Note: the PDK is modified. The flow below ran on IHP SG13G2 with a modified .lib file, in which the cells' delays, pin capacitances and power were randomly rescaled. The results are therefore not those of the original IHP SG13G2. The other PDK files (.lef, .gds, wire RC) are unchanged.

--- src/rtl/muldiv_hilo_if.sv ---
// EX-stage request/response bundle for the multi-cycle multiply/divide unit and its HI/LO registers.
// master = pipeline side (issues, writes HI/LO); slave = the unit.
interface muldiv_hilo_if #(
    parameter int WIDTH = 32
);
    logic             start;
    logic [1:0]       op;
    logic [WIDTH-1:0] x;
    logic [WIDTH-1:0] y;
    logic             flush;
    logic             mthi_we;
    logic             mtlo_we;
    logic [WIDTH-1:0] wdata;
    logic             busy;
    logic             done;
    logic [WIDTH-1:0] hi;
    logic [WIDTH-1:0] lo;

    modport master (
        output start, op, x, y, flush, mthi_we, mtlo_we, wdata,
        input  busy, done, hi, lo
    );

    modport slave (
        input  start, op, x, y, flush, mthi_we, mtlo_we, wdata,
        output busy, done, hi, lo
    );
endinterface

--- src/rtl/muldiv_hilo.sv ---
// Iterative MULT/MULTU/DIV/DIVU unit owning the architectural HI/LO registers (optional MULDIV_FAST_MUL_EN).
// Latency: WIDTH+1 edges from the accepting edge to done (multiply 2 edges with MULDIV_FAST_MUL_EN).
// Backpressure: none queued; busy stalls the pipeline and start/HI-LO writes are ignored while busy.
module muldiv_hilo #(
    parameter int WIDTH = 32,
    parameter int CNT_W = 6
) (
    input  logic          clk,
    input  logic          rst_n,
    muldiv_hilo_if.slave  bus
);

    typedef enum logic [1:0] {IDLE, CALC, DONE, MULQ} state_t;

    state_t           state, state_nxt;
    logic [CNT_W-1:0] cnt;
    logic             div_q, sq, sr, dz;
    logic [WIDTH-1:0] d, ph, pl, hi_q, lo_q;

    logic             idle_like, accept, last, xs, ys;
    logic [WIDTH-1:0] xm, ym;

    assign idle_like = (state == IDLE) || (state == DONE);
    assign accept    = idle_like && bus.start && !bus.flush;
    assign last      = (cnt == CNT_W'(WIDTH - 1));
    assign xs        = !bus.op[0] && bus.x[WIDTH-1];
    assign ys        = !bus.op[0] && bus.y[WIDTH-1];
    assign xm        = xs ? -bus.x : bus.x;
    assign ym        = ys ? -bus.y : bus.y;

    always_ff @(posedge clk or negedge rst_n) begin
        if (!rst_n) state <= IDLE;
        else        state <= state_nxt;
    end

    always_comb begin
        state_nxt = state;
        case (state)
            IDLE, DONE: begin
                if (accept) begin
`ifdef MULDIV_FAST_MUL_EN
                    state_nxt = bus.op[1] ? CALC : MULQ;
`else
                    state_nxt = CALC;
`endif
                end else begin
                    state_nxt = IDLE;
                end
            end
            CALC:    state_nxt = bus.flush ? IDLE : (last ? DONE : CALC);
            MULQ:    state_nxt = bus.flush ? IDLE : DONE;
            default: state_nxt = IDLE;
        endcase
    end

    // One iteration: ph:pl is the shifting product (multiply) or remainder:dividend/quotient (divide).
    logic [WIDTH:0]   sum, sh;
    logic [WIDTH-1:0] diff, nph, npl;
    logic             ge;

    always_comb begin
        sum  = {1'b0, ph} + (pl[0] ? {1'b0, d} : '0);
        sh   = {ph, pl[WIDTH-1]};
        ge   = (sh >= {1'b0, d});
        diff = sh[WIDTH-1:0] - d;
        if (div_q) begin
            nph = ge ? diff : sh[WIDTH-1:0];
            npl = {pl[WIDTH-2:0], ge};
        end else begin
            nph = sum[WIDTH:1];
            npl = {sum[0], pl[WIDTH-1:1]};
        end
    end

    // Sign fix-up of the finished magnitudes; a zero divisor forces an all-ones quotient.
    logic [2*WIDTH-1:0] prod, prod_s;
    logic [WIDTH-1:0]   quo, rem, res_hi, res_lo;

    always_comb begin
`ifdef MULDIV_FAST_MUL_EN
        prod = (state == MULQ) ? ({{WIDTH{1'b0}}, d} * {{WIDTH{1'b0}}, pl}) : {nph, npl};
`else
        prod = {nph, npl};
`endif
        prod_s = sq ? -prod : prod;
        quo    = dz ? '1 : (sq ? -npl : npl);
        rem    = sr ? -nph : nph;
        res_hi = div_q ? rem : prod_s[2*WIDTH-1:WIDTH];
        res_lo = div_q ? quo : prod_s[WIDTH-1:0];
    end

    always_ff @(posedge clk or negedge rst_n) begin
        if (!rst_n) begin
            cnt   <= '0;
            div_q <= 1'b0;
            sq    <= 1'b0;
            sr    <= 1'b0;
            dz    <= 1'b0;
            d     <= '0;
            ph    <= '0;
            pl    <= '0;
            hi_q  <= '0;
            lo_q  <= '0;
        end else if (idle_like) begin
            if (bus.mthi_we) hi_q <= bus.wdata;
            if (bus.mtlo_we) lo_q <= bus.wdata;
            if (accept) begin
                cnt   <= '0;
                div_q <= bus.op[1];
                sq    <= xs ^ ys;
                sr    <= xs;
                dz    <= bus.op[1] && (bus.y == '0);
                d     <= bus.op[1] ? ym : xm;
                pl    <= bus.op[1] ? xm : ym;
                ph    <= '0;
            end
        end else if (!bus.flush) begin
            if (state == CALC) begin
                ph  <= nph;
                pl  <= npl;
                cnt <= cnt + CNT_W'(1);
            end
            if (state_nxt == DONE) begin
                hi_q <= res_hi;
                lo_q <= res_lo;
            end
        end
    end

    assign bus.busy = (state == CALC) || (state == MULQ);
    assign bus.done = (state == DONE);
    assign bus.hi   = hi_q;
    assign bus.lo   = lo_q;

endmodule

--- src/flat_wrapper.sv ---
// flat-port wrapper written by rule: the top's interface ports become plain ports
module muldiv_hilo_flat 
#(
    parameter int WIDTH = 32,
    parameter int CNT_W = 6
)
  (clk, rst_n, bus_start, bus_op, bus_x, bus_y, bus_flush, bus_mthi_we, bus_mtlo_we, bus_wdata, bus_busy, bus_done, bus_hi, bus_lo);
  muldiv_hilo_if #(.WIDTH(WIDTH)) bus_i ();
  input  logic clk;
  input  logic rst_n;
  input wire logic [$bits(bus_i.start)-1:0] bus_start;
  input wire logic [$bits(bus_i.op)-1:0] bus_op;
  input wire logic [$bits(bus_i.x)-1:0] bus_x;
  input wire logic [$bits(bus_i.y)-1:0] bus_y;
  input wire logic [$bits(bus_i.flush)-1:0] bus_flush;
  input wire logic [$bits(bus_i.mthi_we)-1:0] bus_mthi_we;
  input wire logic [$bits(bus_i.mtlo_we)-1:0] bus_mtlo_we;
  input wire logic [$bits(bus_i.wdata)-1:0] bus_wdata;
  output wire logic [$bits(bus_i.busy)-1:0] bus_busy;
  output wire logic [$bits(bus_i.done)-1:0] bus_done;
  output wire logic [$bits(bus_i.hi)-1:0] bus_hi;
  output wire logic [$bits(bus_i.lo)-1:0] bus_lo;
  assign bus_i.start = bus_start;
  assign bus_i.op = bus_op;
  assign bus_i.x = bus_x;
  assign bus_i.y = bus_y;
  assign bus_i.flush = bus_flush;
  assign bus_i.mthi_we = bus_mthi_we;
  assign bus_i.mtlo_we = bus_mtlo_we;
  assign bus_i.wdata = bus_wdata;
  assign bus_busy = bus_i.busy;
  assign bus_done = bus_i.done;
  assign bus_hi = bus_i.hi;
  assign bus_lo = bus_i.lo;
  muldiv_hilo #(.WIDTH(WIDTH), .CNT_W(CNT_W)) u_core (.clk(clk), .rst_n(rst_n), .bus(bus_i));
endmodule
--- config.mk ---
export PLATFORM = ihp-sg13g2
export DESIGN_NAME = muldiv_hilo_flat
export DESIGN_NICKNAME = d
export VERILOG_FILES = /design/src/rtl/muldiv_hilo_if.sv /design/src/rtl/muldiv_hilo.sv /design/src/flat_wrapper.sv
export SDC_FILE = /design/constraint.sdc
export NUM_CORES = 1
export LEC_CHECK = 0
export BUFFER_PORTS_ARGS = -buffer_cell sg13g2_buf_2
export CAP_MARGIN = 20
export CORE_UTILIZATION = 50
export CTS_BUF_LIST = sg13g2_buf_4
export DETAILED_ROUTE_END_ITERATION = 10
export LIB_FILES = /design/modified/sg13g2_stdcell_typ_1p20V_25C.lib
export PLACE_DENSITY = 0.68
export SYNTH_ARGS = -nofsm -noshare
export SYNTH_HDL_FRONTEND = slang
export SYNTH_SLANG_ARGS = --single-unit
--- constraint.sdc ---
create_clock -name clk -period 4.3 [get_ports clk]
set_clock_uncertainty 0.15 [all_clocks]
set_input_delay 0.86 -clock clk [delete_from_list [all_inputs] [get_ports clk]]
set_output_delay 0.86 -clock clk [all_outputs]
set_load 0.1 [all_outputs]
--- ihp-sg13g2_excerpts/config.mk ---
# Excerpt of ihp-sg13g2/config.mk
# A value set with ?= is a default, which the design's own settings replace.
export DONT_USE_CELLS += \
sg13g2_lgcp_1 \
sg13g2_sighold \
sg13g2_slgcp_1 \
sg13g2_dfrbp_2
export IO_PLACER_V ?= Metal2
export IO_PLACER_H ?= Metal3
export CORE_MARGIN ?= 17.5
export PLACE_DENSITY ?= 0.65
export MIN_ROUTING_LAYER    ?= Metal2
export MAX_ROUTING_LAYER    ?= Metal5
--- ihp-sg13g2_excerpts/tech.lef ---
# Excerpt of ihp-sg13g2/lef/sg13g2_tech.lef
LAYER Metal2
  TYPE ROUTING ;
  DIRECTION VERTICAL ;
  PITCH 0.48 ;
  WIDTH 0.20 ;
END Metal2
LAYER Metal3
  TYPE ROUTING ;
  DIRECTION HORIZONTAL ;
  PITCH 0.42 ;
  WIDTH 0.20 ;
END Metal3
LAYER Metal4
  TYPE ROUTING ;
  DIRECTION VERTICAL ;
  PITCH 0.48 ;
  WIDTH 0.20 ;
END Metal4
LAYER Metal5
  TYPE ROUTING ;
  DIRECTION HORIZONTAL ;
  PITCH 0.42 ;
  WIDTH 0.20 ;
END Metal5
# Excerpt of ihp-sg13g2/lef/sg13g2_stdcell.lef
SITE CoreSite
  CLASS CORE ;
  SIZE 0.48 BY 3.78 ;
END CoreSite
--- ihp-sg13g2_excerpts/setRC.tcl ---
# Excerpt of ihp-sg13g2/setRC.tcl
# Resistance in kohm and capacitance in pF, per um of wire. Final timing uses extracted values instead.
set_layer_rc -layer Metal2 -resistance 2.53519E-03 -capacitance 1.69121E-04
set_layer_rc -layer Metal3 -resistance 1.54329E-03 -capacitance 1.82832E-04
set_layer_rc -layer Metal4 -resistance 6.31424E-04 -capacitance 1.66454E-04
set_layer_rc -layer Metal5 -resistance 6.84051E-04 -capacitance 8.57431E-05
set_wire_rc -signal -resistance 2.07259E-03 -capacitance 1.73072E-04
set_wire_rc -clock -resistance 2.48603E-03 -capacitance 1.44812E-04
--- ihp-sg13g2_excerpts/modified/cells.lib ---
/* Modified .lib (not the original IHP SG13G2 values) */
/* Excerpt of the modified library that the flow read. Cells: for some kinds of gate, the type with
   the most total area after synthesis of the first run. It also covers part of the worst setup path
   after synthesis of the first run. Some of that path's arcs have their delay table, with only the
   index points near the path's slews and loads. Of an arc's conditions, only those that set its
   delay on the path are kept. Further tables are examples, with their first few index points only.
   Everything else is left out. */
/* /design/modified/sg13g2_stdcell_typ_1p20V_25C.lib (modified) */
library (sg13g2_stdcell_typ_1p20V_25C) {
  delay_model : table_lookup;
  capacitive_load_unit (1,pf);
  leakage_power_unit : "1pW";
  time_unit : "1ns";
  voltage_unit : "1V";
  nom_voltage : 1.2;
  power_lut_template (POWER_7x7ds1) {
    variable_1 : input_transition_time;
    variable_2 : total_output_net_capacitance;
  }
  lu_table_template (TIMING_DELAY_7x7ds1) {
    variable_1 : input_net_transition;
    variable_2 : total_output_net_capacitance;
  }
  power_lut_template (passive_POWER_7x1ds1) {
    variable_1 : input_transition_time;
  }
  cell (sg13g2_a21oi_1) {
    area : 9.072;
    cell_leakage_power : 87.0025;
    pin (Y) {
      direction : "output";
      function : "!((A1*A2)+B1)";
      timing () {
        related_pin : "A2";
        timing_sense : negative_unate;
        timing_type : combinational;
        cell_rise (TIMING_DELAY_7x7ds1) {
          index_1 ("0.0186, 0.0966");
          index_2 ("0.001, 0.0234");
          values ( \
            "0.048352, 0.164077", \
            "0.0731496, 0.193281" \
          );
        }
      }
      internal_power () {
        related_pin : "B1";
        rise_power (POWER_7x7ds1) {
          index_1 ("0.0186, 0.0966, 0.174");
          index_2 ("0.001, 0.0234, 0.039");
          values ( \
            "0.00357174, 0.00428438, 0.00421864", \
            "0.00347707, 0.00388802, 0.00396451", \
            "0.00372234, 0.0037661, 0.00386087" \
          );
        }
      }
    }
    pin (A1) {
      direction : "input";
      capacitance : 0.00241114;
      rise_capacitance : 0.00238874;
      fall_capacitance : 0.00243354;
    }
    pin (A2) {
      direction : "input";
      capacitance : 0.00243959;
      rise_capacitance : 0.00247666;
      fall_capacitance : 0.00240253;
    }
    pin (B1) {
      direction : "input";
      capacitance : 0.00230263;
      rise_capacitance : 0.00235904;
      fall_capacitance : 0.00224623;
    }
  }
  cell (sg13g2_and2_1) {
    area : 9.072;
    cell_leakage_power : 133.482;
    pin (X) {
      direction : "output";
      function : "(A*B)";
    }
    pin (A) {
      direction : "input";
      capacitance : 0.00241543;
      rise_capacitance : 0.00241715;
      fall_capacitance : 0.0024137;
    }
    pin (B) {
      direction : "input";
      capacitance : 0.00240931;
      rise_capacitance : 0.00246002;
      fall_capacitance : 0.0023586;
    }
  }
  cell (sg13g2_and4_1) {
    area : 14.5152;
    pin (X) {
      direction : "output";
      function : "(A*B*C*D)";
      timing () {
        related_pin : "C";
        timing_sense : positive_unate;
        timing_type : combinational;
        cell_rise (TIMING_DELAY_7x7ds1) {
          index_1 ("0.0966, 0.174, 0.3294");
          index_2 ("0.001, 0.0234");
          values ( \
            "0.142667, 0.215315", \
            "0.161438, 0.235085", \
            "0.190992, 0.267387" \
          );
        }
      }
    }
    pin (A) {
      direction : "input";
      capacitance : 0.00225128;
      rise_capacitance : 0.00223858;
      fall_capacitance : 0.00226398;
    }
    pin (B) {
      direction : "input";
      capacitance : 0.002371;
      rise_capacitance : 0.00240375;
      fall_capacitance : 0.00233824;
    }
    pin (C) {
      direction : "input";
      capacitance : 0.00236663;
      rise_capacitance : 0.00240822;
      fall_capacitance : 0.00232504;
    }
    pin (D) {
      direction : "input";
      capacitance : 0.00237419;
      rise_capacitance : 0.00242475;
      fall_capacitance : 0.00232362;
    }
  }
  cell (sg13g2_buf_1) {
    area : 7.2576;
    cell_leakage_power : 99.2853;
    pin (X) {
      direction : "output";
      function : "A";
      timing () {
        related_pin : "A";
        timing_sense : positive_unate;
        timing_type : combinational;
        cell_fall (TIMING_DELAY_7x7ds1) {
          index_1 ("0.0186, 0.0966");
          index_2 ("0.001, 0.0234, 0.039");
          values ( \
            "0.0379428, 0.0776815, 0.102797", \
            "0.0615465, 0.102338, 0.127501" \
          );
        }
      }
    }
    pin (A) {
      direction : "input";
      capacitance : 0.00190125;
      rise_capacitance : 0.00192589;
      fall_capacitance : 0.0018766;
    }
  }
  cell (sg13g2_dfrbpq_1) {
    area : 48.9888;
    cell_leakage_power : 336.941;
    pin (Q) {
      direction : "output";
      function : "IQ";
      timing () {
        related_pin : "CLK";
        timing_sense : non_unate;
        timing_type : rising_edge;
        cell_rise (TIMING_DELAY_7x7ds1) {
          index_1 ("0.0186, 0.0966");
          index_2 ("0.001, 0.0234, 0.039");
          values ( \
            "0.171943, 0.243712, 0.291359", \
            "0.213271, 0.285672, 0.333447" \
          );
        }
      }
    }
    pin (CLK) {
      direction : "input";
      capacitance : 0.00232653;
      rise_capacitance : 0.00249425;
      fall_capacitance : 0.00213085;
      internal_power () {
        rise_power (passive_POWER_7x1ds1) {
          index_1 ("0.0186, 0.0966");
          values ( \
            "0.0181168, 0.0174832" \
          );
        }
      }
    }
    pin (D) {
      direction : "input";
      capacitance : 0.00119248;
      rise_capacitance : 0.00118401;
      fall_capacitance : 0.00120096;
    }
    pin (RESET_B) {
      direction : "input";
      capacitance : 0.00427279;
      rise_capacitance : 0.00428114;
      fall_capacitance : 0.00426584;
    }
    ff (IQ,IQN) {
      clear : "RESET_B'";
      clocked_on : "CLK";
      next_state : "D";
    }
  }
  cell (sg13g2_inv_1) {
    area : 5.4432;
    cell_leakage_power : 51.6626;
    pin (Y) {
      direction : "output";
      function : "!(A)";
      timing () {
        related_pin : "A";
        timing_sense : negative_unate;
        timing_type : combinational;
        cell_rise (TIMING_DELAY_7x7ds1) {
          index_1 ("0.0186, 0.0966");
          index_2 ("0.001, 0.0234");
          values ( \
            "0.0160405, 0.0662196", \
            "0.0310701, 0.0993556" \
          );
        }
      }
    }
    pin (A) {
      direction : "input";
      capacitance : 0.00232263;
      rise_capacitance : 0.00236455;
      fall_capacitance : 0.00228073;
    }
  }
  cell (sg13g2_mux2_1) {
    area : 18.144;
    cell_leakage_power : 177.364;
    pin (X) {
      direction : "output";
      function : "(!S*A0)+(S*A1)";
      timing () {
        related_pin : "A1";
        timing_sense : positive_unate;
        timing_type : combinational;
        cell_rise (TIMING_DELAY_7x7ds1) {
          index_1 ("0.0186, 0.0966, 0.174");
          index_2 ("0.001, 0.0234");
          values ( \
            "0.0858136, 0.170731", \
            "0.123981, 0.210796", \
            "0.149572, 0.239317" \
          );
        }
      }
    }
    pin (A0) {
      direction : "input";
      capacitance : 0.00286397;
      rise_capacitance : 0.0029077;
      fall_capacitance : 0.00282022;
    }
    pin (A1) {
      direction : "input";
      capacitance : 0.00297115;
      rise_capacitance : 0.00301471;
      fall_capacitance : 0.00292759;
    }
    pin (S) {
      direction : "input";
      capacitance : 0.00520182;
      rise_capacitance : 0.00524949;
      fall_capacitance : 0.00515415;
    }
  }
  cell (sg13g2_nand2_1) {
    area : 7.2576;
    cell_leakage_power : 81.2456;
    pin (Y) {
      direction : "output";
      function : "!(A*B)";
    }
    pin (A) {
      direction : "input";
      capacitance : 0.00245304;
      rise_capacitance : 0.00248849;
      fall_capacitance : 0.00241759;
    }
    pin (B) {
      direction : "input";
      capacitance : 0.0025314;
      rise_capacitance : 0.00263163;
      fall_capacitance : 0.00243117;
    }
  }
  cell (sg13g2_nand4_1) {
    area : 10.8864;
    pin (Y) {
      direction : "output";
      function : "!(A*B*C*D)";
      timing () {
        related_pin : "C";
        timing_sense : negative_unate;
        timing_type : combinational;
        cell_fall (TIMING_DELAY_7x7ds1) {
          index_1 ("0.0186, 0.0966");
          index_2 ("0.001, 0.0234");
          values ( \
            "0.0704788, 0.228831", \
            "0.0933076, 0.255521" \
          );
        }
      }
    }
    pin (A) {
      direction : "input";
      capacitance : 0.00244038;
      rise_capacitance : 0.0024671;
      fall_capacitance : 0.00241364;
    }
    pin (B) {
      direction : "input";
      capacitance : 0.00255879;
      rise_capacitance : 0.00264093;
      fall_capacitance : 0.00247664;
    }
    pin (C) {
      direction : "input";
      capacitance : 0.00257471;
      rise_capacitance : 0.00266766;
      fall_capacitance : 0.00248176;
    }
    pin (D) {
      direction : "input";
      capacitance : 0.00254944;
      rise_capacitance : 0.00265308;
      fall_capacitance : 0.00244581;
    }
  }
  cell (sg13g2_nor2_1) {
    area : 7.2576;
    cell_leakage_power : 50.5833;
    pin (Y) {
      direction : "output";
      function : "!(A+B)";
      timing () {
        related_pin : "B";
        timing_sense : negative_unate;
        timing_type : combinational;
        cell_rise (TIMING_DELAY_7x7ds1) {
          index_1 ("0.0186, 0.0966");
          index_2 ("0.001, 0.0234");
          values ( \
            "0.0301271, 0.142701", \
            "0.0495706, 0.17271" \
          );
        }
      }
    }
    pin (A) {
      direction : "input";
      capacitance : 0.00288865;
      rise_capacitance : 0.00286157;
      fall_capacitance : 0.00291572;
    }
    pin (B) {
      direction : "input";
      capacitance : 0.00277311;
      rise_capacitance : 0.00284313;
      fall_capacitance : 0.00270307;
    }
  }
  cell (sg13g2_o21ai_1) {
    area : 9.072;
    cell_leakage_power : 91.1808;
    pin (Y) {
      direction : "output";
      function : "!((A1+A2)*B1)";
      timing () {
        related_pin : "A1";
        timing_sense : negative_unate;
        timing_type : combinational;
        cell_rise (TIMING_DELAY_7x7ds1) {
          index_1 ("0.0186, 0.0966");
          index_2 ("0.001, 0.0234, 0.039");
          values ( \
            "0.0581521, 0.194555, 0.287956", \
            "0.082953, 0.222748, 0.316395" \
          );
        }
      }
      internal_power () {
        related_pin : "B1";
        rise_power (POWER_7x7ds1) {
          index_1 ("0.0186, 0.0966");
          index_2 ("0.001, 0.0234, 0.039");
          values ( \
            "0.00229577, 0.00299195, 0.00298162", \
            "0.00208786, 0.002672, 0.00272482" \
          );
        }
      }
    }
    pin (A1) {
      direction : "input";
      capacitance : 0.00313554;
      rise_capacitance : 0.00322169;
      fall_capacitance : 0.0030494;
    }
    pin (A2) {
      direction : "input";
      capacitance : 0.00310676;
      rise_capacitance : 0.00328061;
      fall_capacitance : 0.0029329;
    }
    pin (B1) {
      direction : "input";
      capacitance : 0.00298496;
      rise_capacitance : 0.00306865;
      fall_capacitance : 0.00290127;
    }
  }
  cell (sg13g2_or2_1) {
    area : 9.072;
    cell_leakage_power : 105.703;
    pin (X) {
      direction : "output";
      function : "(A+B)";
    }
    pin (A) {
      direction : "input";
      capacitance : 0.00185156;
      rise_capacitance : 0.00184448;
      fall_capacitance : 0.00185864;
    }
    pin (B) {
      direction : "input";
      capacitance : 0.00172284;
      rise_capacitance : 0.00176172;
      fall_capacitance : 0.00168395;
    }
  }
  cell (sg13g2_or3_1) {
    area : 12.7008;
    pin (X) {
      direction : "output";
      function : "(A+B+C)";
      timing () {
        related_pin : "C";
        timing_sense : positive_unate;
        timing_type : combinational;
        cell_fall (TIMING_DELAY_7x7ds1) {
          index_1 ("0.0186, 0.0966");
          index_2 ("0.001, 0.0234");
          values ( \
            "0.0979968, 0.163003", \
            "0.122935, 0.188508" \
          );
        }
      }
    }
    pin (A) {
      direction : "input";
      capacitance : 0.00194567;
      rise_capacitance : 0.00195361;
      fall_capacitance : 0.00193775;
    }
    pin (B) {
      direction : "input";
      capacitance : 0.00189572;
      rise_capacitance : 0.00192328;
      fall_capacitance : 0.00186816;
    }
    pin (C) {
      direction : "input";
      capacitance : 0.00180231;
      rise_capacitance : 0.00187454;
      fall_capacitance : 0.00173009;
    }
  }
  cell (sg13g2_xnor2_1) {
    area : 14.5152;
    cell_leakage_power : 124.651;
    pin (Y) {
      direction : "output";
      function : "!(A^B)";
      timing () {
        related_pin : "B";
        timing_sense : positive_unate;
        timing_type : combinational;
        when : "A";
        cell_fall (TIMING_DELAY_7x7ds1) {
          index_1 ("0.0186, 0.0966");
          index_2 ("0.001, 0.0234");
          values ( \
            "0.0834503, 0.1893", \
            "0.120591, 0.22924" \
          );
        }
      }
    }
    pin (A) {
      direction : "input";
      capacitance : 0.00489096;
      rise_capacitance : 0.00491983;
      fall_capacitance : 0.00486208;
    }
    pin (B) {
      direction : "input";
      capacitance : 0.00442683;
      rise_capacitance : 0.00444536;
      fall_capacitance : 0.0044083;
    }
  }
}
# results with the modified .lib
Use of the excerpt's cells after synthesis of the first run
{"lib_cell": "dfrbpq_1", "count": 172, "total_area_um2": 8426.1}
{"lib_cell": "o21ai_1", "count": 281, "total_area_um2": 2549.2}
{"lib_cell": "a21oi_1", "count": 247, "total_area_um2": 2240.8}
{"lib_cell": "nand2_1", "count": 298, "total_area_um2": 2162.8}
{"lib_cell": "xnor2_1", "count": 136, "total_area_um2": 1974.1}
{"lib_cell": "buf_1", "count": 266, "total_area_um2": 1930.5}
{"lib_cell": "nor2_1", "count": 247, "total_area_um2": 1792.6}
{"lib_cell": "mux2_1", "count": 92, "total_area_um2": 1669.2}
{"lib_cell": "inv_1", "count": 131, "total_area_um2": 713.1}
{"lib_cell": "nand4_1", "count": 41, "total_area_um2": 446.3}
{"lib_cell": "and2_1", "count": 42, "total_area_um2": 381.0}
{"lib_cell": "or2_1", "count": 42, "total_area_um2": 381.0}
{"lib_cell": "or3_1", "count": 22, "total_area_um2": 279.4}
{"lib_cell": "and4_1", "count": 18, "total_area_um2": 261.3}
{"lib_cell": "types not in the excerpt (22)", "count": 747, "total_area_um2": 8453.5}
{"lib_cell": "total", "count": 2782, "total_area_um2": 33661.0}

Slew, load and delay along the worst setup path after synthesis of the first run
Ideal clock, no wire load.
{"block": "synth_path_start", "path_kind": "input port to flip-flop", "input_arrival_ns": 0.8600}
{"lib_cell": "buf_2", "arc": "A to X", "edge_in_out": "fall to fall", "in_slew_ns": 0.0000, "fanout": 5, "load_cap_pF": 0.0127, "arc_delay_ns": 0.0490, "t_out_ns": 0.9090}
{"lib_cell": "nor4_1", "arc": "B to Y", "edge_in_out": "fall to rise", "in_slew_ns": 0.0232, "fanout": 3, "load_cap_pF": 0.0077, "arc_delay_ns": 0.1636, "t_out_ns": 1.0725}
{"lib_cell": "and4_1", "arc": "C to X", "edge_in_out": "rise to rise", "in_slew_ns": 0.1609, "fanout": 1, "load_cap_pF": 0.0022, "arc_delay_ns": 0.1623, "t_out_ns": 1.2348}
{"lib_cell": "buf_2", "arc": "A to X", "edge_in_out": "rise to rise", "in_slew_ns": 0.0327, "fanout": 4, "load_cap_pF": 0.0108, "arc_delay_ns": 0.0561, "t_out_ns": 1.2909}
{"lib_cell": "nand4_1", "arc": "C to Y", "edge_in_out": "rise to fall", "in_slew_ns": 0.0248, "fanout": 1, "load_cap_pF": 0.0022, "arc_delay_ns": 0.0806, "t_out_ns": 1.3715}
{"lib_cell": "buf_2", "arc": "A to X", "edge_in_out": "fall to fall", "in_slew_ns": 0.0574, "fanout": 4, "load_cap_pF": 0.0098, "arc_delay_ns": 0.0656, "t_out_ns": 1.4371}
{"lib_cell": "or4_1", "arc": "C to X", "edge_in_out": "fall to fall", "in_slew_ns": 0.0214, "fanout": 1, "load_cap_pF": 0.0019, "arc_delay_ns": 0.1484, "t_out_ns": 1.5854}
{"lib_cell": "buf_1", "arc": "A to X", "edge_in_out": "fall to fall", "in_slew_ns": 0.0335, "fanout": 3, "load_cap_pF": 0.0071, "arc_delay_ns": 0.0533, "t_out_ns": 1.6388}
{"lib_cell": "or3_1", "arc": "C to X", "edge_in_out": "fall to fall", "in_slew_ns": 0.0234, "fanout": 2, "load_cap_pF": 0.0076, "arc_delay_ns": 0.1188, "t_out_ns": 1.7575}
{"lib_cell": "nor2_2", "arc": "B to Y", "edge_in_out": "fall to rise", "in_slew_ns": 0.0418, "fanout": 3, "load_cap_pF": 0.0080, "arc_delay_ns": 0.0507, "t_out_ns": 1.8082}
{"lib_cell": "nand3_1", "arc": "C to Y", "edge_in_out": "rise to fall", "in_slew_ns": 0.0463, "fanout": 3, "load_cap_pF": 0.0080, "arc_delay_ns": 0.0974, "t_out_ns": 1.9056}
{"lib_cell": "nor3_1", "arc": "C to Y", "edge_in_out": "fall to rise", "in_slew_ns": 0.0810, "fanout": 2, "load_cap_pF": 0.0050, "arc_delay_ns": 0.0949, "t_out_ns": 2.0005}
{"lib_cell": "nor2b_1", "arc": "B_N to Y", "edge_in_out": "rise to rise", "in_slew_ns": 0.0936, "fanout": 1, "load_cap_pF": 0.0022, "arc_delay_ns": 0.0947, "t_out_ns": 2.0952}
{"lib_cell": "buf_2", "arc": "A to X", "edge_in_out": "rise to rise", "in_slew_ns": 0.0328, "fanout": 6, "load_cap_pF": 0.0151, "arc_delay_ns": 0.0609, "t_out_ns": 2.1561}
{"lib_cell": "nand3b_1", "arc": "B to Y", "edge_in_out": "rise to fall", "in_slew_ns": 0.0308, "fanout": 1, "load_cap_pF": 0.0019, "arc_delay_ns": 0.0583, "t_out_ns": 2.2144}
{"lib_cell": "buf_1", "arc": "A to X", "edge_in_out": "fall to fall", "in_slew_ns": 0.0408, "fanout": 3, "load_cap_pF": 0.0078, "arc_delay_ns": 0.0568, "t_out_ns": 2.2712}
{"lib_cell": "nor2_1", "arc": "B to Y", "edge_in_out": "fall to rise", "in_slew_ns": 0.0251, "fanout": 1, "load_cap_pF": 0.0028, "arc_delay_ns": 0.0411, "t_out_ns": 2.3123}
{"lib_cell": "nor2_1", "arc": "B to Y", "edge_in_out": "rise to fall", "in_slew_ns": 0.0369, "fanout": 1, "load_cap_pF": 0.0044, "arc_delay_ns": 0.0304, "t_out_ns": 2.3426}
{"lib_cell": "xnor2_1", "arc": "B to Y", "edge_in_out": "fall to fall", "in_slew_ns": 0.0298, "fanout": 2, "load_cap_pF": 0.0058, "arc_delay_ns": 0.1113, "t_out_ns": 2.4539}
{"lib_cell": "mux2_1", "arc": "A1 to X", "edge_in_out": "fall to fall", "in_slew_ns": 0.0640, "fanout": 1, "load_cap_pF": 0.0024, "arc_delay_ns": 0.1394, "t_out_ns": 2.5933}
{"lib_cell": "a21oi_1", "arc": "A2 to Y", "edge_in_out": "fall to rise", "in_slew_ns": 0.0401, "fanout": 1, "load_cap_pF": 0.0030, "arc_delay_ns": 0.0657, "t_out_ns": 2.6590}
{"lib_cell": "mux2_1", "arc": "A1 to X", "edge_in_out": "rise to rise", "in_slew_ns": 0.0474, "fanout": 1, "load_cap_pF": 0.0012, "arc_delay_ns": 0.1006, "t_out_ns": 2.7596}
{"block": "synth_path_end", "t_arrival_ns": 2.7596, "required_ns": 4.0190, "setup_slack_ns": 1.2594}

# results with the modified .lib
==> qor.yml, run 1 <==
status:
  outcome: "finished with violations"
  failed_checks: "max-fanout violations"
critical_path:
  r2r_slack_ns: 0.73
  slowest_stage: "nand4_1"
  r2r_start: "u_core.ph[10]"
  critPathMaxStageDelay_ns: 0.31
  cp.arrival_ns: 3.56
  cp.required_ns: 4.29
  cp_max_fo: 8
  path_class: "register to register"
  crit_chain: "nor2b_1 -> nor4_2 -> nand4_1 -> nand2b_1 -> o21ai_1 -> o21ai_1 -> buf_1 -> a21oi_1 -> buf_1 -> buf_1 -> a21o_1 -> nand4_1 -> nor3_1 -> and4_1 -> and4_1 -> nand4_1 -> a221oi_1 -> or2_1 -> a21oi_2"
  r2r_end: "u_core.bus.hi[28]"
  startpoint_type: "register"
  ff2ff_path_depth: 19
  crit_end: "u_core.bus.hi[28]"
  crit_start: "u_core.ph[10]"
  cp-end-kind: "register"
die:
  tap_cells: 0
  initial_utilization: 0.505
  coreArea_um2: 66600
  fp.dieArea_um2: 86700
  die_h_um: 294
  die_x_um: 294
  rows: 68
  io_pins: 170
synthesis:
  seq_area_frac_synth: 0.250
  synth_nets: 2886
  synth.distinct_cells: 36
  ys_warn_count: 1
  ys_ff_latch: 172
  synth_ff_type: "dfrbpq_1"
  avgSynthCellArea_um2: 12.1
  synth_cells: 2782
  netlist_area_um2: 33700
final_layout:
  num-nets-final: 3015
  register_area_um2: 8430
  syn2layout_area_growth_pct: 3.59
  multi_input_area_um2: 21400
  diodes: 0
  drive_gt1_frac: 0.0835
  n_fill_cell: 4055
sta:
  whs_ns: 0.143
  setup_viol_count_final: 0
  hold_viol: 0
  worstMarginPinSlew_ns: 0.484
  finalMaxSlewViolations: 0
  fin_crit_sh: 0.831
  fmax_mhz: 280
  slew_headroom: 0.807
  tns_ns: 0
  drv_fanout: 1
  post-route-min-period_ns: 3.57
  rsz0062_at_grt: "false"
min_path:
  hold_path_class: "register to register"
drt:
  top_layer_used: "Metal5"
  drt_iter0_drc: 2020
  route.metal3.wl_um: 40500
  drtPass1Iterations: 5
  ant_nets: 0
  wl_metal2_um: 42400
  routed_wirelength_um: 90000
  wl_per_cell_um: 30.8
  drc: 0
  via_per_inst: 7.02
  wl_metal4_um: 6840
  vias: 20500
pwr:
  switching_share: 0.355
  leakage_uw: 1.16
  intPower_uw: 7660
  combPwrFrac: 0.492
  vdd_drop_max_uv: 7940
  clkPwrFrac: 0.098
  power_density_nw_per_um2: 340
  seqPwrFrac: 0.410
  power.net_switching_uw: 4210
global_route:
  grt_pass1_vias: 19400
  grt_overflow: 0
  grt_max_degree: 17
  grt_pass1_wl_um: 135000
  grtUsageTotal: 0.133
  antenna_found_initial: 0
place:
  portBuffers: 169
  hpwl_um: 75600
  routabilityCongestion: 0.569
clocking:
  post_cts_resize_count: 0
  cts.sinks: 172
  root_buffer: "buf_4"
  numCtsBuffers: 49
  clk_pin_slew_ns: 0.04
  clk_latency_ns: 0.28
  tritoncts: "done"
  htree_levels: 5
  cts.path.max_buffers: 3
  hold_buffers: 0
  cts_setup_buffers: 0
run:
  max_cap_violations: 0
## critical path, delay by kind of cell, from the launching register on
| family | cells | cell delay, ns |
|---|---|---|
| simple gates | 10 | 1.81 |
| compound gates | 6 | 0.86 |
| buf+inv | 3 | 0.33 |
| flops | 1 | 0.27 |
## state kept, by name, summed over array words and instances, names as in the netlist
name / flops
u_core.sr: 1
u_core.sq: 1
u_core.dz: 1
u_core.ph: 32
u_core.div_q: 1
u_core.pl: 32
u_core.bus.lo: 32
u_core.d: 32
u_core.cnt: 6
u_core.bus.hi: 32
u_core.state: 2
## power by group through the flow
| stage | registers (uW) | logic, uW | clock network (uW) |
|---|---|---|---|
| floorplan | 5220 | 4350 | 0 |
| global placement | 4880 | 5630 | 0 |
| detailed placement | 4890 | 5710 | 0 |
| CTS | 4860 | 5740 | 1150 |
| global route | 4920 | 6280 | 1220 |
| finish | 4870 | 5840 | 1160 |
## metal layers
| metal | GRT usage | vias to the layer above |
|---|---|---|
| Metal4 | 0.00695 | 29 |
| Metal1 | - | 9810 |
| Metal5 | 0 | - |
| Metal2 | 0.320 | 9581 |
| Metal3 | 0.216 | 1072 |
## cells by family (layout without fill, tap and decap cells)
| kind of cell | Yosys count | count (layout) | share of synthesized area |
|---|---|---|---|
| xor+xnor | 191 | 191 | 0.0824 |
| flops | 172 | 172 | 0.250 |
| mux | 93 | 93 | 0.0502 |
| compound gates | 718 | 718 | 0.212 |
| buf+inv | 499 | 638 | 0.114 |
| simple gates | 1109 | 1109 | 0.292 |
## how the worst min path moves through the flow
| stage | cells past startpoint | start | slack [ns] | endpoint |
|---|---|---|---|---|
| 2_1_floorplan | 2 | u_core.dz | 0.12 | u_core.dz |
| 3_3_place_gp | 2 | u_core.bus.lo[24] | 0.13 | u_core.bus.lo[24] |
| 3_5_place_dp | 2 | u_core.bus.hi[21] | 0.13 | u_core.bus.hi[21] |
| 4_1_cts | 2 | u_core.bus.hi[12] | 0.14 | u_core.bus.hi[12] |
| 5_1_grt | 2 | u_core.bus.hi[21] | 0.15 | u_core.bus.hi[21] |
| 6_report | 2 | u_core.bus.hi[12] | 0.14 | u_core.bus.hi[12] |
## per-stage QoR
stage	instances	cell area, um^2	utilization	setup WS, ns	power, uW
2_1_floorplan	2782	33700	-	1.26	9560
3_3_place_gp	2860	34100	0.512	0.974	10500
3_5_place_dp	2860	34100	0.512	0.866	10600
4_1_cts	2921	34900	0.523	0.838	11700
5_1_grt	2921	34900	0.523	0.412	12400
6_report	2921	34900	0.523	0.728	11900
## cells in the mapped netlist (28+ instances only)
cell	count	area [um^2]
and2_1	42	381
nand2b_1	59	535
dfrbpq_1	172	8430
or2_1	42	381
nor2_1	247	1790
a21oi_1	247	2240
o21ai_1	281	2550
a22oi_1	90	976
a221oi_1	47	682
nand4_1	41	446
nor3_1	63	572
nor2b_1	82	744
a21o_1	52	660
buf_1	266	1930
and3_1	28	356
buf_2	70	635
inv_1	131	713
nand2_1	298	2160
mux2_1	92	1670
nand3_1	84	762
xnor2_1	136	1970
xor2_1	55	798
## cells in the final DEF, fill, tap and decap left out
| master | instances |
|---|---|
| a21o_1 | 52 |
| a21oi_1 | 247 |
| a21oi_2 | 1 |
| a221oi_1 | 47 |
| a22oi_1 | 90 |
| and2_1 | 42 |
| and3_1 | 28 |
| and4_1 | 18 |
| and4_2 | 1 |
| buf_1 | 277 |
| buf_2 | 169 |
| buf_4 | 49 |
| dfrbpq_1 | 172 |
| inv_1 | 143 |
| mux2_1 | 92 |
| mux2_2 | 1 |
| nand2_1 | 298 |
| nand2_2 | 3 |
| nand2b_1 | 59 |
| nand3_1 | 84 |
| nand3b_1 | 23 |
| nand4_1 | 41 |
| nor2_1 | 247 |
| nor2_2 | 1 |
| nor2b_1 | 82 |
| nor3_1 | 63 |
| nor3_2 | 9 |
| nor4_1 | 24 |
| nor4_2 | 10 |
| o21ai_1 | 281 |
| or2_1 | 42 |
| or3_1 | 22 |
| or4_1 | 12 |
| xnor2_1 | 136 |
| xor2_1 | 55 |
## area by class of cell
type,count,share of cell area
clock buffer,49,0.0204
inverter,131,0.0204
timing repair buffer,446,0.102
clock inverter,12,0.00187
sequential,172,0.242
multi-input combinational,2111,0.614
(Power assumes the default switching activity.)
==> inputs of run 2 (changes only) <==
- PLACE_DENSITY: 0.68 -> 0.71
- clock period: 4.3 -> 2.92 ns (I/O delays scaled with it)
# results with the modified .lib
==> run 2 against run 1 <==
Net effect:
- the run still ends with max-fanout violations unresolved
- maximum frequency grew 28%
- worst setup slack lost 0.60 ns
- cell count grew 5.8%
- global-route usage is essentially flat
- critical path depth shrank 2
- register-to-register slack lost 0.60 ns
- critical path type unchanged
==> qor.yml, run 2 (same netlist as run 1, synthesis figures left out) <==
critical_path:
  startpoint_type: "register"
  cp-end-kind: "register"
  crit_start: "u_core.ph[0]"
  path_class: "register to register"
  critPathMaxStageDelay_ns: 0.25
  path_common_cell: "a221oi_1"
  slowest_stage: "dfrbpq_1"
  cp.required_ns: 2.87
  cp.arrival_ns: 2.73
  r2r_start: "u_core.ph[0]"
  cp_max_fo: 8
  crit_chain: "inv_1 -> o21ai_1 -> nand3_1 -> a221oi_1 -> buf_2 -> buf_1 -> nand3_1 -> a21o_1 -> a221oi_1 -> mux2_1 -> or3_1 -> nor4_2 -> nand2_2 -> buf_1 -> o21ai_1 -> nand4_1 -> a221oi_1"
die:
  die_x_um: 294
  fp.dieArea_um2: 86700
  tap_cells: 0
  rows: 68
  coreArea_um2: 66600
  die_h_um: 294
  io_pins: 170
  initial_utilization: 0.505
clocking:
  clk_pin_slew_ns: 0.03
  tritoncts: "done"
  numCtsBuffers: 49
  cts.path.max_buffers: 3
  clk_latency_ns: 0.27
  cts.sinks: 172
  htree_levels: 5
  hold_buffers: 0
  root_buffer: "buf_4"
final_layout:
  layout_commonest_cell: "buf_1"
  diodes: 0
  final_cell_mix: "buf_1 (399), nand2_1 (298), o21ai_1 (281)"
  num-nets-final: 3185
  drive_gt1_frac: 0.106
  fin_util: 0.545
  syn2layout_area_growth_pct: 7.92
run:
  max_cap_violations: 0
global_route:
  grtUsageTotal: 0.134
  grt_pass1_vias: 19700
  grt_overflow: 0
  antenna_found_initial: 0
  grt_pass1_wl_um: 136000
  grt_max_degree: 17
pwr:
  combPwrFrac: 0.524
  power.net_switching_uw: 6420
  power_density_nw_per_um2: 509
  seqPwrFrac: 0.384
  leakage_uw: 1.13
  vdd_drop_max_uv: 12000
  switching_share: 0.347
  intPower_uw: 12100
  clkPwrFrac: 0.092
sta:
  post-route-min-period_ns: 2.79
  finalMaxSlewViolations: 0
  slew_headroom: 0.871
  fmax_mhz: 359
  setup_viol_count_final: 0
  worstMarginPinSlew_ns: 0.324
  setup_slack_ns: 0.132
  fin_crit_sh: 0.955
  hold_viol: 0
  drv_fanout: 1
place:
  dp_slack_ns: 0.0338
  routabilityCongestion: 0.594
  portBuffers: 169
  hpwl_um: 76500
min_path:
  hp-start: "u_core.bus.hi[9]"
  hold_path_class: "register to register"
drt:
  wl_metal4_um: 7600
  vias: 21100
  via_per_inst: 6.84
  drc: 0
  ant_nets: 0
  drt_iter0_drc: 1834
  routed_wirelength_um: 91600
  wl_per_cell_um: 29.6
  drtPass1Iterations: 5
  wl_metal2_um: 43600
  route.metal3.wl_um: 40200
status:
  outcome: "finished with violations"
  failed_checks: "max-fanout violations"
run 2: changes by cell type in the layout (fill, tap and decap cells not counted), moves of 3 or more:
cell | previous run | this run
a21oi_1 | 247 | 240
a21oi_2 | 1 | 8
buf_1 | 277 | 399
buf_2 | 169 | 216
dfrbpq_1 | 172 | 158
dfrbpq_2 | 0 | 14
nor4_1 | 24 | 21
nor4_2 | 10 | 13
run 2: path summary, 6_finish.rpt:
check	to	slack [ns]	cells after the start
setup reg to reg	u_core.bus.hi[31]	0.13	17
max in group asynchronous	u_core.d[7]	1.55	5
hold / removal	u_core.bus.hi[9]	0.14	2
hold reg to reg	u_core.bus.hi[9]	0.14	2
min in group asynchronous	u_core.ph[26]	0.41	1
setup / recovery	u_core.bus.hi[31]	0.13	17
run 2: what timing repair did:
| action | CTS | global route |
|---|---|---|
| endpoints found under the setup margin | 0 | 27 |
| resized for setup | 0 | 46 |
| setup buffers | 0 | 39 |
run 2: final cells by class:
class                           instances  area [um^2]
Fill cell                            3994        30300
Clock inverter                         12         65.3
Timing Repair Buffer                  616         4870
Sequential cell                       172         8450
Multi-Input combinational cell       2111        21500
Inverter                              131          713
Clock buffer                           49          711
run 2: worst max-delay path: cells and delay by family (launching register included):
kind / cells / cell delay [ns]
buf+inv: 4 / 0.35
simple gates: 6 / 0.80
compound gates: 6 / 0.84
mux: 1 / 0.23
flops: 1 / 0.25
run 2: routing by layer:
layer / part of all wire / GRT usage
Metal2: 0.48 / 0.325
Metal3: 0.44 / 0.213
Metal4: 0.083 / 0.00714
Metal5: 0.0027 / 0.000880
run 2: power by group through the flow:
stage / Combinational (uW) / Sequential, uW / Clock, uW
CTS: 9200 / 7070 / 1680
global placement: 9030 / 7090 / 0
global route: 10400 / 7160 / 1780
finish: 9680 / 7110 / 1690
detailed placement: 9160 / 7120 / 0
floorplan: 6400 / 7680 / 0
run 2: metrics by stage:
| step | setup TNS (ns) | hold WS, ns | std cells | instance area (um^2) | total power [uW] |
|---|---|---|---|---|---|
| detailed placement | 0 | 0.132 | 2991 | 35100 | 16300 |
| floorplan | 0 | 0.118 | 2782 | 33700 | 14100 |
| global route | -0.145 | 0.162 | 3091 | 36300 | 19300 |
| CTS | 0 | 0.144 | 3052 | 35900 | 18000 |
| global placement | 0 | 0.130 | 2991 | 35100 | 16100 |
| finish | 0 | 0.143 | 3091 | 36300 | 18500 |
==> inputs of run 3 (changes only) <==
- PLACE_DENSITY: 0.71 -> unset
- PLACE_DENSITY_LB_ADDON: unset -> 0.05
- RECOVER_POWER: unset -> 50
# results with the modified .lib
==> run 3 against run 2 <==
Net effect:
- the flow still finishes with violations (max-fanout violations)
- global-route usage rose by 0.87 points
- power rose by 2.9%
- via count rose by 0.19%
- wire length rose by 5.6%
- combinational power rose by 5%
- worst hold slack got worse by 0.0063 ns
- register-to-register slack got worse by 0.04 ns
- non-clock buffer count rose by 72
- clock power barely moved
- cell count rose by 2.3%
- core utilization rose by 1.0 points
- count of clock-buffer cells in the layout did not move
- largest cell class unchanged
- highest routed layer unchanged
==> qor.yml, run 3 (same netlist as run 1, synthesis figures left out) <==
sta:
  slew_headroom: 0.839
  hold_viol: 0
  whs_ns: 0.136
  setup_slack_ns: 0.0937
  post-route-min-period_ns: 2.83
  worstMarginPinSlew_ns: 0.404
  finalMaxSlewViolations: 0
  fin_crit_sh: 0.968
  drv_fanout: 1
  setup_viol_count_final: 0
  fmax_mhz: 354
  tns_ns: 0
critical_path:
  path_class: "register to register"
  crit_chain: "inv_1 -> a21oi_1 -> a221oi_1 -> buf_2 -> a221oi_1 -> buf_2 -> buf_1 -> and3_1 -> o21ai_1 -> a21o_2 -> buf_1 -> buf_1 -> buf_2 -> nor4_1 -> a221oi_1 -> nor3_2 -> and4_2 -> nand2_2 -> nor4_2 -> a21oi_2 -> mux2_1 -> mux2_1"
  ff2ff_path_depth: 22
  cp.arrival_ns: 2.81
  slowest_stage: "dfrbpq_1"
  cp.required_ns: 2.91
  critPathMaxStageDelay_ns: 0.30
  startpoint_type: "register"
  cp-end-kind: "register"
  cp_max_fo: 7
clocking:
  clk_pin_slew_ns: 0.03
  hold_buffers: 0
  clk_latency_ns: 0.28
  cts.sinks: 172
  cts.path.max_buffers: 3
  root_buffer: "buf_4"
  numCtsBuffers: 49
  htree_levels: 5
  tritoncts: "done"
pwr:
  vdd_drop_max_uv: 14900
  leakage_uw: 1.11
  power_density_nw_per_um2: 514
  power.total_uw: 19000
min_path:
  hold_path_class: "register to register"
  hold_path_depth: 2
final_layout:
  syn2layout_area_growth_pct: 9.95
  layout_commonest_cell: "buf_1"
  final_cell_mix: "buf_1 (459), nand2_1 (298), o21ai_1 (281)"
  diodes: 0
  multi_input_area_um2: 21600
  n_fill_cell: 4055
  num-nets-final: 3257
  drive_gt1_frac: 0.115
  register_area_um2: 8460
place:
  hpwl_um: 80900
  routabilityCongestion: 0.573
  portBuffers: 169
  dp_slack_ns: 0.0105
die:
  initial_utilization: 0.505
  io_pins: 170
  rows: 68
  coreArea_um2: 66600
  die_h_um: 294
  die_x_um: 294
  tap_cells: 0
  fp.dieArea_um2: 86700
drt:
  drt_iter0_drc: 1590
  wl_per_cell_um: 30.6
  ant_nets: 0
  routed_wirelength_um: 96700
  drtPass1Iterations: 5
  vias: 21200
  drc: 0
  via_per_inst: 6.69
global_route:
  grt_pass1_vias: 20000
  antenna_found_initial: 0
  grt_max_degree: 17
  grtUsageTotal: 0.142
  grt_pass1_wl_um: 143000
  grt_overflow: 0
status:
  outcome: "finished with violations"
  failed_checks: "max-fanout violations"
run:
  max_cap_violations: 0
==> run 3: worst paths after layout <==
| kind | startpoint | endpoint | slack, ns |
|---|---|---|---|
| worst min-delay path | u_core.bus.lo[23] | u_core.bus.lo[23] | 0.14 |
| worst max register to register | u_core.ph[4] | u_core.bus.hi[29] | 0.09 |
| worst max-delay path | u_core.ph[4] | u_core.bus.hi[29] | 0.09 |
| max in group asynchronous | rst_n | u_core.d[25] | 1.51 |
| min in group asynchronous | rst_n | u_core.pl[30] | 0.53 |
| worst min register to register | u_core.bus.lo[23] | u_core.bus.lo[23] | 0.14 |
==> run 3: worst max-delay path: cells and delay by family (launching register included) <==
family	cells	cell delay, ns
simple gates	6	0.76
flops	1	0.30
buf+inv	7	0.56
mux	2	0.28
compound gates	7	0.62
==> run 3: cell type report <==
class	instances	area share
clock inverters	12	0.00176
flip-flops and latches	172	0.229
repair buffers	688	0.147
multi-input cells	2111	0.584
clock buffers	49	0.0192
inverters	131	0.0194
==> run 3: what timing repair did <==
action / in CTS / in global routing
setup buffers: 0 / 48
setup endpoints to repair: 0 / 28
resized for setup: 0 / 88
hold endpoints to repair: 0 / 0
==> run 3: metal layers <==
layer / up-vias / wire length (um) / track usage / part of all wire
Metal1: 10300 / - / - / -
Metal2: 9934 / 47900 / 0.347 / 0.50
Metal3: 932 / 42200 / 0.223 / 0.44
Metal4: 17 / 6460 / 0.0113 / 0.067
Metal5: - / 114 / 0 / 0.0012
==> run 3: power breakdown <==
part	total, uW	switching (uW)	internal [uW]
registers	7140	450	6690
logic	10200	5520	4660
clock network	1700	606	1090
total	19000	6580	12400
==> run 3: per-stage QoR <==
step                      cell area, um^2   util  std cells
final                               37000  0.556       3163
after global routing                37000  0.556       3163
after CTS                           36400  0.546       3115
after detailed placement            35600  0.534       3054
after global placement              35600  0.534       3054
after floorplan                     33700      -       2782
